--- src/rtl/ps2_pkg.sv ---
// rtl/ps2_pkg.sv - shared PS/2 Set 2 constants, state type and error bit indices
package ps2_pkg;

  localparam logic [7:0] LP_BREAK_CODE = 8'hF0;
  localparam logic [7:0] LP_EXT_CODE   = 8'hE0;

  localparam int ERR_OVERRUN = 0;
  localparam int ERR_ILLEGAL = 1;

  typedef enum logic [2:0] {
    S_IDLE,
    S_EXT,
    S_BRK,
    S_CODE,
    S_GAP
  } state_t;

  // Prefix bytes cannot be sent as key codes; the receiver would misparse them
  function automatic logic is_prefix(input logic [7:0] code);
    return (code == LP_BREAK_CODE) || (code == LP_EXT_CODE);
  endfunction

endpackage

--- src/rtl/add_bcd_if.sv ---
// rtl/add_bcd_if.sv - key event input and scan-code byte output bundle
interface add_bcd_if;

  logic [7:0] key_code;
  logic       key_ext;
  logic       key_brk;
  logic       key_en;
  logic       key_rdy;
  logic [7:0] scode;
  logic       scode_en;

  // Key-event source side: offers events, sees readiness and the byte stream
  modport master (
    output key_code, key_ext, key_brk, key_en,
    input  key_rdy, scode, scode_en
  );

  // Scan-code producer side
  modport slave (
    input  key_code, key_ext, key_brk, key_en,
    output key_rdy, scode, scode_en
  );

endinterface

--- src/rtl/add_bcd_tm.sv ---
// rtl/add_bcd_tm.sv - typematic timer holding the armed key and repeat counter
module add_bcd_tm #(
  parameter int TYPEMATIC_EN = 1,
  parameter int DELAY_CYC    = 20,
  parameter int RATE_CYC     = 10
) (
  input  logic       clk,
  input  logic       rst_n,
  input  logic       idle,
  input  logic       accept,
  input  logic       make_ev,
  input  logic       brk_ev,
  input  logic [7:0] ev_code,
  input  logic       ev_ext,
  output logic       rep_fire,
  output logic [7:0] rep_code,
  output logic       rep_ext
);

  localparam int MAX_CYC = (DELAY_CYC > RATE_CYC) ? DELAY_CYC : RATE_CYC;
  localparam int CNT_W   = $clog2(MAX_CYC + 1);

  logic [CNT_W-1:0] cnt;
  logic [CNT_W-1:0] lim;
  logic             rep_vld;
  logic             rate_ph;
  logic             at_lim;
  logic             brk_match;

  assign lim       = rate_ph ? CNT_W'(RATE_CYC) : CNT_W'(DELAY_CYC);
  assign at_lim    = (cnt == lim);
  assign brk_match = brk_ev && rep_vld && (ev_code == rep_code) && (ev_ext == rep_ext);

  // A key event accepted in the same idle cycle always beats the repeat
  assign rep_fire  = (TYPEMATIC_EN != 0) && rep_vld && idle && !accept && at_lim;

  // Arm on make, disarm on matching break, count idle cycles toward the next repeat
  always_ff @(posedge clk or negedge rst_n) begin
    if (!rst_n) begin
      cnt      <= '0;
      rep_vld  <= 1'b0;
      rate_ph  <= 1'b0;
      rep_code <= 8'h00;
      rep_ext  <= 1'b0;
    end else if (make_ev) begin
      rep_code <= ev_code;
      rep_ext  <= ev_ext;
      rep_vld  <= 1'b1;
      rate_ph  <= 1'b0;
      cnt      <= '0;
    end else if (brk_match) begin
      rep_vld  <= 1'b0;
      rate_ph  <= 1'b0;
      cnt      <= '0;
    end else if (rep_fire) begin
      rate_ph  <= 1'b1;
      cnt      <= '0;
    end else if (rep_vld && idle && !accept && !at_lim) begin
      cnt      <= cnt + 1'b1;
    end
  end

endmodule

--- src/rtl/add_bcd.sv ---
// rtl/add_bcd.sv - PS/2 Set 2 scan-code byte sequencer with typematic repeat
module add_bcd
  import ps2_pkg::*;
#(
  parameter int GAP_CYC      = 2,
  parameter int TYPEMATIC_EN = 1,
  parameter int DELAY_CYC    = 20,
  parameter int RATE_CYC     = 10
) (
  input  logic       clk,
  input  logic       rst_n,
  add_bcd_if.slave   bus,
  input  logic       err_clr,
  output logic [7:0] err
);

  localparam int GAP_W = (GAP_CYC > 1) ? $clog2(GAP_CYC) : 1;

  state_t           state;
  state_t           state_nxt;
  state_t           pend;
  state_t           pend_nxt;
  logic [GAP_W-1:0] gap_cnt;
  logic             gap_last;

  logic [7:0] code_q;
  logic       ext_q;
  logic       brk_q;
  logic [7:0] seq_code;
  logic       seq_ext;
  logic       seq_brk;

  logic       key_rdy;
  logic       accept;
  logic       illegal;
  logic       start_key;
  logic       overrun;

  logic       rep_fire;
  logic [7:0] rep_code;
  logic       rep_ext;

  logic [7:0] scode_d;
  logic       scode_en_d;
  logic [7:0] scode_q;
  logic       scode_en_q;
  logic [7:0] err_nxt;

  assign key_rdy     = (state == S_IDLE);
  assign bus.key_rdy = key_rdy;
  assign bus.scode    = scode_q;
  assign bus.scode_en = scode_en_q;

  assign accept    = bus.key_en && key_rdy;
  assign illegal   = accept && is_prefix(bus.key_code);
  assign start_key = accept && !illegal;
  assign overrun   = bus.key_en && !key_rdy;
  assign gap_last  = (gap_cnt == GAP_W'(GAP_CYC - 1));

  add_bcd_tm #(
    .TYPEMATIC_EN (TYPEMATIC_EN),
    .DELAY_CYC    (DELAY_CYC),
    .RATE_CYC     (RATE_CYC)
  ) u_tm (
    .clk      (clk),
    .rst_n    (rst_n),
    .idle     (key_rdy),
    .accept   (accept),
    .make_ev  (start_key && !bus.key_brk),
    .brk_ev   (start_key && bus.key_brk),
    .ev_code  (bus.key_code),
    .ev_ext   (bus.key_ext),
    .rep_fire (rep_fire),
    .rep_code (rep_code),
    .rep_ext  (rep_ext)
  );

  // Emit state that follows the current one within a sequence
  function automatic state_t after_emit(input state_t s, input logic brk);
    case (s)
      S_EXT:   return brk ? S_BRK : S_CODE;
      S_BRK:   return S_CODE;
      default: return S_IDLE;
    endcase
  endfunction

  // State register and latched sequence contents
  always_ff @(posedge clk or negedge rst_n) begin
    if (!rst_n) begin
      state  <= S_IDLE;
      pend   <= S_IDLE;
      code_q <= 8'h00;
      ext_q  <= 1'b0;
      brk_q  <= 1'b0;
    end else begin
      state  <= state_nxt;
      pend   <= pend_nxt;
      code_q <= seq_code;
      ext_q  <= seq_ext;
      brk_q  <= seq_brk;
    end
  end

  // Next state: pick sequence source in idle, walk emit states with gaps between
  always_comb begin
    state_nxt = state;
    pend_nxt  = pend;
    seq_code  = code_q;
    seq_ext   = ext_q;
    seq_brk   = brk_q;
    if (state == S_IDLE) begin
      if (start_key) begin
        seq_code = bus.key_code;
        seq_ext  = bus.key_ext;
        seq_brk  = bus.key_brk;
      end else if (rep_fire) begin
        seq_code = rep_code;
        seq_ext  = rep_ext;
        seq_brk  = 1'b0;
      end
    end
    case (state)
      S_IDLE: begin
        if (start_key || rep_fire) begin
          state_nxt = seq_ext ? S_EXT : (seq_brk ? S_BRK : S_CODE);
        end
      end
      S_EXT, S_BRK, S_CODE: begin
        if (GAP_CYC == 0) begin
          state_nxt = after_emit(state, brk_q);
        end else begin
          state_nxt = S_GAP;
          pend_nxt  = after_emit(state, brk_q);
        end
      end
      S_GAP: begin
        if (gap_last) state_nxt = pend;
      end
      default: state_nxt = S_IDLE;
    endcase
  end

  // Output byte for the state about to be entered, registered below
  always_comb begin
    scode_d    = seq_code;
    scode_en_d = 1'b0;
    case (state_nxt)
      S_EXT: begin
        scode_d    = LP_EXT_CODE;
        scode_en_d = 1'b1;
      end
      S_BRK: begin
        scode_d    = LP_BREAK_CODE;
        scode_en_d = 1'b1;
      end
      S_CODE: begin
        scode_d    = seq_code;
        scode_en_d = 1'b1;
      end
      default: begin
        scode_d    = seq_code;
        scode_en_d = 1'b0;
      end
    endcase
  end

  // Gap counter runs only while staying in S_GAP
  always_ff @(posedge clk or negedge rst_n) begin
    if (!rst_n) begin
      gap_cnt <= '0;
    end else if (state == S_GAP && state_nxt == S_GAP) begin
      gap_cnt <= gap_cnt + 1'b1;
    end else begin
      gap_cnt <= '0;
    end
  end

  // Registered byte strobe; the byte itself holds until the next strobe
  always_ff @(posedge clk or negedge rst_n) begin
    if (!rst_n) begin
      scode_q    <= 8'h00;
      scode_en_q <= 1'b0;
    end else begin
      scode_en_q <= scode_en_d;
      if (scode_en_d) scode_q <= scode_d;
    end
  end

  // Sticky error bits; a new error in the clearing cycle still lands
  always_comb begin
    err_nxt = err_clr ? 8'h00 : err;
    if (overrun) err_nxt[ERR_OVERRUN] = 1'b1;
    if (illegal) err_nxt[ERR_ILLEGAL] = 1'b1;
  end

  // Error register
  always_ff @(posedge clk or negedge rst_n) begin
    if (!rst_n) err <= 8'h00;
    else        err <= err_nxt;
  end

endmodule

--- src/flat_wrapper.sv ---
// flat-port wrapper written by rule: the top's interface ports become plain ports
module add_bcd_flat import ps2_pkg::*;
#(
  parameter int GAP_CYC      = 2,
  parameter int TYPEMATIC_EN = 1,
  parameter int DELAY_CYC    = 20,
  parameter int RATE_CYC     = 10
)
  (clk, rst_n, err_clr, err, bus_key_code, bus_key_ext, bus_key_brk, bus_key_en, bus_key_rdy, bus_scode, bus_scode_en);
  add_bcd_if bus_i ();
  input  logic clk;
  input  logic rst_n;
  input  logic err_clr;
  output logic [7:0] err;
  input wire logic [$bits(bus_i.key_code)-1:0] bus_key_code;
  input wire logic [$bits(bus_i.key_ext)-1:0] bus_key_ext;
  input wire logic [$bits(bus_i.key_brk)-1:0] bus_key_brk;
  input wire logic [$bits(bus_i.key_en)-1:0] bus_key_en;
  output wire logic [$bits(bus_i.key_rdy)-1:0] bus_key_rdy;
  output wire logic [$bits(bus_i.scode)-1:0] bus_scode;
  output wire logic [$bits(bus_i.scode_en)-1:0] bus_scode_en;
  assign bus_i.key_code = bus_key_code;
  assign bus_i.key_ext = bus_key_ext;
  assign bus_i.key_brk = bus_key_brk;
  assign bus_i.key_en = bus_key_en;
  assign bus_key_rdy = bus_i.key_rdy;
  assign bus_scode = bus_i.scode;
  assign bus_scode_en = bus_i.scode_en;
  add_bcd #(.GAP_CYC(GAP_CYC), .TYPEMATIC_EN(TYPEMATIC_EN), .DELAY_CYC(DELAY_CYC), .RATE_CYC(RATE_CYC)) u_core (.clk(clk), .rst_n(rst_n), .bus(bus_i), .err_clr(err_clr), .err(err));
endmodule
--- config.mk ---
export PLATFORM = ihp-sg13g2
export DESIGN_NAME = add_bcd_flat
export DESIGN_NICKNAME = d
export VERILOG_FILES = /design/src/rtl/ps2_pkg.sv /design/src/rtl/add_bcd_if.sv /design/src/rtl/add_bcd_tm.sv /design/src/rtl/add_bcd.sv /design/src/flat_wrapper.sv
export SDC_FILE = /design/constraint.sdc
export NUM_CORES = 1
export LEC_CHECK = 0
export ABC_AREA = 0
export ABC_CLOCK_PERIOD_IN_PS = 1450
export BUFFER_PORTS_ARGS = -buffer_cell sg13g2_buf_2
export CORE_MARGIN = 20
export CORE_UTILIZATION = 56
export DETAILED_ROUTE_END_ITERATION = 8
export GPL_ROUTABILITY_DRIVEN = 0
export HOLD_SLACK_MARGIN = 0.1
export PLACE_DENSITY_LB_ADDON = 0.15
export SLEW_MARGIN = 20
export SYNTH_ARGS = -nofsm -noshare
export SYNTH_HDL_FRONTEND = slang
export SYNTH_SLANG_ARGS = --single-unit
--- constraint.sdc ---
create_clock -name clk -period 1.45 [get_ports clk]
set_clock_uncertainty 0.15 [all_clocks]
set_input_delay 0.2175 -clock clk [delete_from_list [all_inputs] [get_ports clk]]
set_output_delay 0.2175 -clock clk [all_outputs]
set_load 0.05 [all_outputs]
# Word-level counts from Yosys, hierarchy flattened
# Index checks and enable logic that the tools add are counted.
dict set report op_classes {
  eq_ne 13
  addsub 2
  mux 32
  reduce_logical 29
}
# op count
set op_table {}
lappend op_table {{5-bit 2-to-1 mux} 5}
lappend op_table {{8-bit 2-to-1 mux} 3}
lappend op_table {{1-bit 2-to-1 mux} 17}
lappend op_table {{8-bit equality test (second input constant)} 2}
lappend op_table {{8-bit case mux with 2 select lines} 1}
lappend op_table {{1-bit logical AND} 14}
lappend op_table {{3-bit by 2-bit equality test with 1-bit output (second input constant)} 4}
lappend op_table {{3-bit 2-to-1 mux} 3}
lappend op_table {{3-bit case mux with 3 select lines} 1}
lappend op_table {{8-bit equality test} 1}
lappend op_table {{3-bit by 1-bit equality test with 1-bit output (second input constant)} 2}
lappend op_table {{3-bit equality test (second input constant)} 2}
lappend op_table {{3-bit case mux with 2 select lines} 1}
lappend op_table {{2-bit nonzero test} 3}
lappend op_table {{3-bit OR reduction} 2}
lappend op_table {{5-bit by 1-bit adder with 5-bit output (second input constant)} 1}
lappend op_table {{5-bit equality test} 1}
lappend op_table {{1-bit zero test} 5}
lappend op_table {{4-bit nonzero test} 1}
lappend op_table {{3-bit zero test} 1}
lappend op_table {{3-bit nonzero test} 1}
lappend op_table {{1-bit logical OR} 2}
lappend op_table {{2-bit 2-to-1 mux} 1}
lappend op_table {{1-bit adder (second input constant)} 1}
lappend op_table {{1-bit equality test} 1}
dict set report word_totals {
  reg_bits 44
  input_bits 14
  wordCells 91
  output_inout_bits 18
}

# Depth between registers and ports, before layout
# Gate-level depths: netlist of the first run.
dict set report logic_depth {
  word_depth 15
  depth_mapped 8
  ltp_nobuf 7
}

# Hierarchy
# From an unflattened synthesis of the first run, not the netlist that was laid out.
dict set report unflattened {
  hier_cells 231
  area_unflattened_um2 4000.7
}
# module seq_area_each_um2 instances cells_each area_per_inst_um2
set by_module_without_submodules {}
lappend by_module_without_submodules {add_bcd 1273.7 1 156 2523.8}
lappend by_module_without_submodules {add_bcd_tm 783.8 1 75 1476.9}

# Least setup slack after synthesis of the first run
# OpenSTA, ideal clock, no wires.
dict set report synth_path {
  path_type {register to register}
  start {register u_core.state[2]}
  end {register u_core.scode_q[0] (netlist: u_core.bus.scode[0])}
  path_stages_with_launch 8
  t_arrival_ns 1.336
  slack_ns -0.163
  n_path_buf 1
  period_less_slack_ns 1.613
  t_required_ns 1.174
  setup_ns 0.126
  cell_sequence {dfrbpq_1 nor3_2 nand4_1 a21o_1 buf_4 and3_1 a221oi_1 o21ai_1}
}
dict set report synth_between {
  elab_chain_cells 15
  elab_cells_between_ends 35
  cone_classes {eq/ne (7); mux (16); reduce/logical (12)}
}
# element line
set synth_rtl {}
lappend synth_rtl {{from (decl)} add_bcd.sv:19} ;# state_t state;
lappend synth_rtl {{from (signal assigned)} add_bcd.sv:96} ;# state <= state_nxt;
lappend synth_rtl {{3-bit zero test (*)} add_bcd.sv:49} ;# assign key_rdy = (state == S_IDLE);
lappend synth_rtl {{net bus_key_rdy} flat_wrapper.sv:19} ;# output wire logic [$bits(bus_i.key_rdy)-1:0] bus_key_rdy;
lappend synth_rtl {{1-bit logical AND} add_bcd.sv:54} ;# assign accept = bus.key_en && key_rdy;
lappend synth_rtl {{1-bit zero test} add_bcd_tm.sv:35} ;# assign rep_fire = (TYPEMATIC_EN != 0) && rep_vld && idle && !accept && at_lim;
lappend synth_rtl {{1-bit logical AND (2 in series)} add_bcd_tm.sv:35}
lappend synth_rtl {{1-bit 2-to-1 mux} add_bcd.sv:116} ;# end else if (rep_fire) begin
lappend synth_rtl {{1-bit 2-to-1 mux} add_bcd.sv:112} ;# if (start_key) begin
lappend synth_rtl {{1-bit 2-to-1 mux} add_bcd.sv:111} ;# if (state == S_IDLE) begin
lappend synth_rtl {{1-bit 2-to-1 mux} add_bcd.sv:125} ;# state_nxt = seq_ext ? S_EXT : (seq_brk ? S_BRK : S_CODE);
lappend synth_rtl {{3-bit 2-to-1 mux} add_bcd.sv:125}
lappend synth_rtl {{3-bit 2-to-1 mux} add_bcd.sv:124} ;# if (start_key || rep_fire) begin
lappend synth_rtl {{3-bit case mux with 3 select lines} add_bcd.sv:122} ;# case (state)
lappend synth_rtl {{3-bit by 1-bit equality test with 1-bit output / 3-bit by 2-bit equality test with 1-bit output (equally long branches)} add_bcd.sv:147} ;# case (state_nxt)
lappend synth_rtl {{3-bit OR reduction (no source line)} n/a}
lappend synth_rtl {{1-bit 2-to-1 mux} add_bcd.sv:147}
lappend synth_rtl {{to (signal assigned)} add_bcd.sv:185} ;# if (scode_en_d) scode_q <= scode_d;
lappend synth_rtl {{to (decl)} add_bcd.sv:45} ;# logic [7:0] scode_q;
# Mark *: on every way through the listed nets, which the timed path passes. The rest lies on a longest branch.
# A chain may end at the register's enable or synchronous reset.

# Final worst setup path of the first run
dict set report layout_path {
  start {register u_core.u_tm.cnt[2]}
  end {register u_core.scode_q[1] (netlist: u_core.bus.scode[1])}
}
dict set report layout_between {
  elab_chain_cells 12
  elab_cells_between_ends 22
  cone_classes {eq/ne (4); mux (15); reduce/logical (3)}
}
# element line
set layout_rtl {}
lappend layout_rtl {{from (decl)} add_bcd_tm.sv:23} ;# logic [CNT_W-1:0] cnt;
lappend layout_rtl {{from (signal assigned)} add_bcd_tm.sv:59} ;# cnt <= cnt + 1'b1;
lappend layout_rtl {{5-bit equality test (*)} add_bcd_tm.sv:31} ;# assign at_lim = (cnt == lim);
lappend layout_rtl {{1-bit logical AND (*)} add_bcd_tm.sv:35}
lappend layout_rtl {{1-bit 2-to-1 mux} add_bcd.sv:116}
lappend layout_rtl {{1-bit 2-to-1 mux} add_bcd.sv:112}
lappend layout_rtl {{1-bit 2-to-1 mux} add_bcd.sv:111}
lappend layout_rtl {{1-bit 2-to-1 mux} add_bcd.sv:125}
lappend layout_rtl {{3-bit 2-to-1 mux} add_bcd.sv:125}
lappend layout_rtl {{3-bit 2-to-1 mux} add_bcd.sv:124}
lappend layout_rtl {{3-bit case mux with 3 select lines} add_bcd.sv:122}
lappend layout_rtl {{3-bit by 1-bit equality test with 1-bit output / 3-bit by 2-bit equality test with 1-bit output (equally long branches)} add_bcd.sv:147}
lappend layout_rtl {{3-bit OR reduction (no source line)} n/a}
lappend layout_rtl {{1-bit 2-to-1 mux} add_bcd.sv:147}
# Mark *: on every way between the ends. The rest lies on a longest branch, timed or not.

==> impl_metrics.yaml, run 1 <==
outcome:
  status: "finished, violations left"
  violations: "setup timing"
floorplanning:
  rows: 20
  dieWidth_um: 121.1
  die_y_um: 121.1
  fp.coreArea_um2: 6096
  die-area_um2: 14670
  io_pins: 32
  floorplan.initialDensity: 0.6042
  nWellTaps: 0
logic_synthesis:
  yosys.area.top_type: "dfrbpq_1"
  yosys-top-cells-count: "dfrbpq_1, inv_1, nand3_1, nand2_1"
  avgSynthCellArea_um2: 18.51
  ys_warn_count: 1
  synth.most_common_cell: "dfrbpq_1"
  synth_top_area_share: 0.5586
  ys_types: 34
  synth_flop_cell: "dfrbpq_1"
  syn-instance-count: 199
  seq_area_frac_synth: 0.5586
  synth_area_um2: 3683
  ys_top_cells_by_area: "dfrbpq_1, mux2_1, xor2_1"
  ys_ff_latch: 42
setup_path:
  cp_top_family: "simple AND/OR/NAND/NOR gates"
  endpoint_kind: "flop"
  rrSetupSlack_ns: -0.005
  timing.rr.start: "u_core.u_tm.cnt[2]"
  cp.depth: 8
  cpPeakStageDelay_ns: 0.21
  r2r_end: "u_core.bus.scode[1]"
  worstRegToRegCells: 8
  cp.arrival_ns: 1.41
  critPathSlowestCell: "dfrbpq_2"
  critPathMaxFanout: 7
  endpoint: "u_core.bus.scode[1]"
  cp_common_cell: "buf_2"
  worst-path-buf-inv: 2
  critPathLaunch: "u_core.u_tm.cnt[2]"
  worstSetupStartpointType: "flop"
  critPathKind: "flop to flop"
  path_cells: "nor2_1 -> nand4_1 -> buf_2 -> a21oi_2 -> a221oi_1 -> buf_2 -> nor2_2 -> a21o_1"
  critPathRequiredTime_ns: 1.41
sta:
  drv_fanout: 0
  final_max_slew_viol_count: 0
  setup_viol: 3
  holdWs_ns: 0.1234
  tightest_slew_ns: 0.2532
  max_freq_ghz: 0.6871
  relSlewSlack: 0.8990
  rsz0062_at_grt: "yes"
  fin_crit_sh: 1.004
  worst_slack_ns: -0.005441
  min_period_ns: 1.455
  hold_viol: 0
grt:
  gr-total-overflow: 0
  grt_pass1_vias: 1710
  grt_first_pass_wirelength_um: 10590
  antenna_found_initial: 0
  grt_util_all_layers: 0.06735
  grt_max_degree: 9
routing:
  ant_nets: 0
  dr_wl_metal4_um: 247
  drc: 0
  vias_per_cell: 5.935
  wl_per_cell_um: 24.79
  wirelength_um: 6917
  dr.pass1.iters: 4
  wl_metal3_um: 2896
  drt_iter0_markers: 89
  wl_metal2_um: 3772
  vias: 1656
layout:
  final_core_util: 0.7372
  nFillCells: 288
  finalNetCount: 288
  area_growth_pct: 22.02
  antennaDiodeCount: 0
  drive_gt1_frac: 0.2258
  final_area_um2: 4494
cts:
  cts_tree: "done"
  clock-sinks: 42
  cts_made_buffers: 9
  clk_pin_slew_ns: 0.04
  insertion_delay_ns: 0.23
  clk_path_buf_depth: 2
  root_buffer: "buf_4"
  ctsHtreeMaxLevel: 3
placement:
  dpl.hpwl_um: 5140
  placed_area_um2: 4108
  port_buffers: 25
pwr:
  ir_worst_vdd_uv: 8067
  p_leak_nw: 125.1
  power_density_nw_per_um2: 926.4
min_path:
  hold_depth: 1
  min_path_type: "flop to flop"
flow_run:
  cap_violations: 0
[power breakdown]
| group | total, W | internal, W | switching, W |
|---|---|---|---|
| clock network | 0.000520 | 0.000248 | 0.000272 |
| logic | 0.00127 | 0.000564 | 0.000704 |
| registers | 0.00238 | 0.00218 | 0.000196 |
[cell usage in the layout (no fill, tap or decap), types with 9 or more instances in the layout]
cell type / count
inv_1: 24
dfrbpq_1: 37
buf_4: 10
dlygate4sd3_1: 9
mux2_1: 11
xor2_1: 11
nand3_1: 16
buf_2: 33
nand2_1: 12
buf_1: 26
[metal layers]
metal | vias up | part of all wire | GRT usage
Metal1 | 855 | - | -
Metal2 | 757 | 0.55 | 0.1790
Metal3 | 44 | 0.42 | 0.1002
Metal4 | 0 | 0.036 | 0
Metal5 | - | 0 | 0
[through the flow]
step	total power [W]	setup TNS (ns)	std cells	worst slack, ns
after floorplan	0.003196	-0.9564	204	-0.1128
after global placement	0.003535	0	247	0.01877
after global routing	0.004357	-0.3901	279	-0.08068
final	0.004164	-0.006061	279	-0.005441
after CTS	0.004125	0	272	0.002390
after detailed placement	0.003583	-0.6279	247	-0.09891
[cell type report]
class,instances,area [µm²],share of cell area
flip-flops and latches,42,2067,0.4598
multi-input cells,126,1419,0.3157
repair buffers,70,689.5,0.1534
clock buffers,10,137.9,0.03068
inverters,19,105.2,0.02342
tie cells,6,43.55,0.009689
clock inverters,6,32.66,0.007267
[registers in the layout, summed over array words and instances, names as in the netlist]
name                  flops
u_core.gap_cnt            1
u_core.code_q             8
u_core.pend               2
u_core.bus.scode_en       1
u_core.u_tm.rate_ph       1
u_core.brk_q              1
u_core.state              3
u_core.u_tm.cnt           5
u_core.u_tm.rep_vld       1
u_core.u_tm.rep_ext       1
u_core.bus.scode          8
u_core.u_tm.rep_code      8
u_core.err                2
[worst min-delay path by stage]
stage                     from                      end  slack, ns
2_1_floorplan   u_core.gap_cnt           u_core.gap_cnt       0.09
6_report        u_core.gap_cnt           u_core.gap_cnt       0.12
3_3_place_gp    u_core.gap_cnt           u_core.gap_cnt       0.11
3_5_place_dp    u_core.gap_cnt           u_core.gap_cnt       0.11
5_1_grt        bus_key_code[2]  u_core.u_tm.rep_code[2]       0.13
4_1_cts         u_core.gap_cnt           u_core.gap_cnt       0.13
[what timing repair did]
action                                 4_1_cts  5_1_grt
endpoints found under the hold margin       15        0
setup endpoints to repair                    3        7
hold buffers                                 9        0
setup buffers                                0        7
gates resized for setup                      0        6
pin swaps                                    1        5
[cell families (layout without fill, tap and decap cells)]
family | Yosys count | count (layout) | share of synthesized area
mux | 11 | 11 | 0.05419
buf+inv | 30 | 105 | 0.05715
compound gates | 27 | 27 | 0.07976
xor+xnor | 13 | 13 | 0.05123
other cells | 1 | 6 | 0.001971
simple gates | 75 | 75 | 0.1971
flops | 42 | 42 | 0.5586
(Power assumes the default switching activity.)
==> run 2: changes to the inputs <==
Settings changed: CORE_UTILIZATION 56 to 45.
==> run 2 against run 1 <==
The flow now finishes without violations. Clock-buffer cell count down 1. Global-route usage down 1.2 points. Combinational power about the same. Largest power group unchanged.
==> impl_metrics.yaml, run 2 (synthesis results as in run 1) <==
floorplanning:
  nWellTaps: 0
  floorplan.initialDensity: 0.4695
  die_y_um: 130.5
  rows: 23
  dieWidth_um: 130.5
  fp.coreArea_um2: 7845
  io_pins: 32
  die-area_um2: 17020
sta:
  setup_viol: 0
  fin_crit_sh: 0.9707
  tightest_slew_ns: 0.2200
  drv_fanout: 0
  min_period_ns: 1.407
  final_max_slew_viol_count: 0
  relSlewSlack: 0.9123
  hold_viol: 0
  final.setup.tns_ns: 0
  rsz0062_at_grt: "yes"
  max_freq_ghz: 0.7105
  worst_slack_ns: 0.04252
setup_path:
  timing.rr.start: "u_core.state[2]"
  path_cells: "nor3_2 -> nand4_1 -> a21o_2 -> buf_8 -> buf_1 -> mux2_1 -> a21oi_2 -> a22oi_1"
  critPathKind: "flop to flop"
  critPathLaunch: "u_core.state[2]"
  endpoint_kind: "flop"
  cp.arrival_ns: 1.36
  r2r_end: "u_core.bus.scode[6]"
  critPathMaxFanout: 8
  worstRegToRegCells: 8
  critPathRequiredTime_ns: 1.40
  worstSetupStartpointType: "flop"
  critPathSlowestCell: "dfrbpq_2"
  rrSetupSlack_ns: 0.04
  cpPeakStageDelay_ns: 0.21
min_path:
  min_path_type: "input pin to flop"
  worstHoldStart: "bus_key_code[0]"
  hold_depth: 3
  hold_end: "u_core.code_q[0]"
outcome:
  status: "completed"
grt:
  gr-total-overflow: 0
  grt_pass1_vias: 1610
  grt_max_degree: 9
  grt_first_pass_wirelength_um: 10340
  grt_util_all_layers: 0.05539
  antenna_found_initial: 0
routing:
  drt_iter0_markers: 47
  ant_nets: 0
  wirelength_um: 6633
  vias: 1616
  wl_metal2_um: 3743
  wl_per_cell_um: 23.86
  vias_per_cell: 5.813
  drc: 0
  dr_wl_metal4_um: 157
  wl_metal3_um: 2732
  routed.top_layer: "Metal4"
  dr.pass1.iters: 4
cts:
  ctsHtreeMaxLevel: 3
  clk_path_buf_depth: 2
  clock-sinks: 42
  root_buffer: "buf_4"
  clk_pin_slew_ns: 0.04
  cts_tree: "done"
  cts_made_buffers: 9
  insertion_delay_ns: 0.23
layout:
  area_growth_pct: 21.82
  layout_common_cells: "dfrbpq_1, buf_2, buf_1"
  layout_commonest_cell: "dfrbpq_1"
  antennaDiodeCount: 0
  regArea_um2: 2063
  drive_gt1_frac: 0.2194
  multiInputGateArea_um2: 1432
  finalNetCount: 288
  nFillCells: 434
pwr:
  power_w: 0.004121
  ir_worst_vdd_uv: 10850
  power_density_nw_per_um2: 918.4
  p_leak_nw: 233.0
placement:
  port_buffers: 25
  place_ws_ns: -0.08560
  dpl.hpwl_um: 5115
flow_run:
  cap_violations: 0
run 2: cell types whose count changed in the layout (fill, tap and decap cells not counted), sizes merged:
cell,change
buf,-1
run 2: layout make-up:
class,instances,share of cell area
clock buffer,9,0.02911
multi-input combinational,126,0.3190
tie,6,0.009705
inverter,19,0.02345
timing repair buffer,70,0.1516
clock inverter,6,0.007279
sequential,42,0.4598
run 2: metrics by stage:
step             util  hold WS [ns]  area, µm²  cells
2_1_floorplan       -       0.09458       3725    204
3_3_place_gp   0.5197        0.1129       4077    245
3_5_place_dp   0.5197        0.1139       4077    245
4_1_cts        0.5592        0.1080       4387    269
5_1_grt        0.5719        0.1127       4487    278
6_report       0.5719        0.1080       4487    278
run 2: report_power, final:
| part | internal, W | total (W) | switching (W) |
|---|---|---|---|
| clock | 0.000240 | 0.000505 | 0.000264 |
| sequential | 0.00218 | 0.00235 | 0.000174 |
| combinational | 0.000560 | 0.00127 | 0.000705 |
| total | 0.00298 | 0.00412 | 0.00114 |
run 2: worst max-delay path, delay by kind of cell, from the launching register on:
family                 cells  cell delay, ns
AO/OA/AOI/OAI              3            0.33
AND/OR/NAND/NOR            2            0.28
flip-flops                 1            0.21
buffers and inverters      2            0.17
multiplexers               1            0.14
run 2: worst max path at each step:
stage,endpoint,slack [ns],depth (start not counted)
after global placement,u_core.bus.scode[7],0.008,8
after detailed placement,u_core.bus.scode[7],-0.09,8
after global routing,u_core.bus.scode[0],-0.04,7
final,u_core.bus.scode[6],0.04,8
after floorplan,u_core.bus.scode[1],-0.11,7
after CTS,u_core.bus.scode[7],0.02,7
run 2: what timing repair did:
item / in CTS / in global routing
setup buffers: 0 / 9
hold buffers: 9 / 0
gates resized for setup: 0 / 6
endpoints found under the setup margin: 1 / 13
endpoints found under the hold margin: 12 / 0
pin swaps: 1 / 15
run 2: layer usage:
layer,up-vias,GRT usage
Metal3,28,0.07829
Metal5,-,0
Metal2,732,0.1532
Metal1,856,-
Metal4,0,0
==> run 3: changes to the inputs <==
Settings changed: CORE_MARGIN 20 to default.
==> run 3 against run 2 <==
Critical path depth fell by 1. Clock-buffer cell count unchanged. Critical path type unchanged. Core utilization rose by 0.38 points. Power barely moved. Sequential power about the same. Hold slack improved by 0.026 ns. Clock power barely moved. Non-clock buffer count grew 3.
==> impl_metrics.yaml, run 3 (synthesis results as in run 1) <==
floorplanning:
  rows: 23
  die-area_um2: 15740
  dieWidth_um: 125.5
  floorplan.initialDensity: 0.4720
  io_pins: 32
  nWellTaps: 0
  die_y_um: 125.5
  fp.coreArea_um2: 7804
outcome:
  status: "completed"
sta:
  tightest_slew_ns: 0.2409
  rsz0062_at_grt: "yes"
  max_freq_ghz: 0.7019
  final_max_slew_viol_count: 0
  hold_viol: 0
  setup_viol: 0
  worst_slack_ns: 0.02528
  relSlewSlack: 0.9039
  holdWs_ns: 0.1336
  drv_fanout: 0
  min_period_ns: 1.425
  fin_crit_sh: 0.9826
routing:
  drt_iter0_markers: 73
  ant_nets: 0
  drc: 0
  vias_per_cell: 5.669
  wirelength_um: 6828
  dr.pass1.iters: 4
  vias: 1593
  wl_per_cell_um: 24.30
pwr:
  power_w: 0.004118
  p_leak_nw: 226.0
  power_density_nw_per_um2: 916.7
  ir_worst_vdd_uv: 8452
cts:
  cts_made_buffers: 9
  clk_path_buf_depth: 2
  ctsHtreeMaxLevel: 3
  clk_pin_slew_ns: 0.05
  insertion_delay_ns: 0.23
  root_buffer: "buf_4"
  clock-sinks: 42
  cts_tree: "done"
setup_path:
  worstSetupStartpointType: "flop"
  endpoint_kind: "flop"
  critPathKind: "flop to flop"
  critPathMaxFanout: 7
  r2r_end: "u_core.bus.scode[1]"
  cp.arrival_ns: 1.39
  worstRegToRegCells: 7
  critPathRequiredTime_ns: 1.41
  rrSetupSlack_ns: 0.03
  timing.rr.start: "u_core.state[1]"
flow_run:
  cap_violations: 0
placement:
  place_ws_ns: -0.05401
  dp_cells: 248
  port_buffers: 25
  dpl.hpwl_um: 5139
layout:
  finalNetCount: 291
  antennaDiodeCount: 0
  final_cells: 281
  area_growth_pct: 21.97
  drive_gt1_frac: 0.2100
  layout_commonest_cell: "dfrbpq_1"
  layout_common_cells: "dfrbpq_1, buf_1, buf_2"
grt:
  antenna_found_initial: 0
  grt_max_degree: 9
  gr-total-overflow: 0
  grt_pass1_vias: 1685
  grt_first_pass_wirelength_um: 10680
  grt_util_all_layers: 0.06290
min_path:
  worstHoldStart: "u_core.gap_cnt"
  hold_end: "u_core.gap_cnt"
  min_path_type: "flop to flop"
  hold_depth: 1
==> run 3: final cells by class <==
type | count | area (µm²)
clock inverter | 6 | 32.66
timing repair buffer | 73 | 696.7
clock buffer | 9 | 130.6
inverter | 19 | 107.1
sequential | 42 | 2063
multi-input combinational | 126 | 1419
tie | 6 | 43.55
fill | 442 | 3311
==> run 3: worst max-delay path by stage <==
| stage | startpoint | endpoint | cells after the start |
|---|---|---|---|
| 2_1_floorplan | u_core.state[1] | u_core.bus.scode[1] | 7 |
| 3_3_place_gp | bus_key_code[2] | u_core.bus.scode[7] | 8 |
| 6_report | u_core.state[1] | u_core.bus.scode[1] | 7 |
| 5_1_grt | u_core.state[1] | u_core.bus.scode[1] | 7 |
| 3_5_place_dp | bus_key_code[2] | u_core.bus.scode[7] | 8 |
| 4_1_cts | u_core.u_tm.cnt[2] | u_core.bus.scode[2] | 6 |
==> run 3: layer usage <==
layer   track usage  vias up  wire (µm)
Metal5            0        -          0
Metal3      0.09006       16       2773
Metal2       0.1721      713       3928
Metal4            0        0        125
Metal1            -      864          -
==> run 3: stage by stage <==
stage / area, µm² / util / TNS [ns]
floorplan: 3725 / - / -0.9564
global placement: 4091 / 0.5243 / 0
detailed placement: 4091 / 0.5243 / -0.3617
CTS: 4402 / 0.5641 / 0
global route: 4492 / 0.5757 / -0.06510
finish: 4492 / 0.5757 / 0
==> run 3: report_power, final <==
group	internal, W	switching [W]
registers	0.00218	0.000185
logic	0.000549	0.000702
clock network	0.000240	0.000265
==> run 3: repair_timing <==
action	CTS	global route
hold buffers	9	0
endpoints found under the hold margin	11	0
resized for setup	0	6
endpoints found under the setup margin	0	11
setup buffers	0	9
==> run 3: worst max-delay path: stages, from the launching register on <==
cell and delay [ns]:
dfrbpq_2 0.20, or2_1 0.13, nor3_2 0.16, and2_2 0.16, a221oi_1 0.10, buf_2 0.14
nor2_2 0.13, a21o_1 0.14
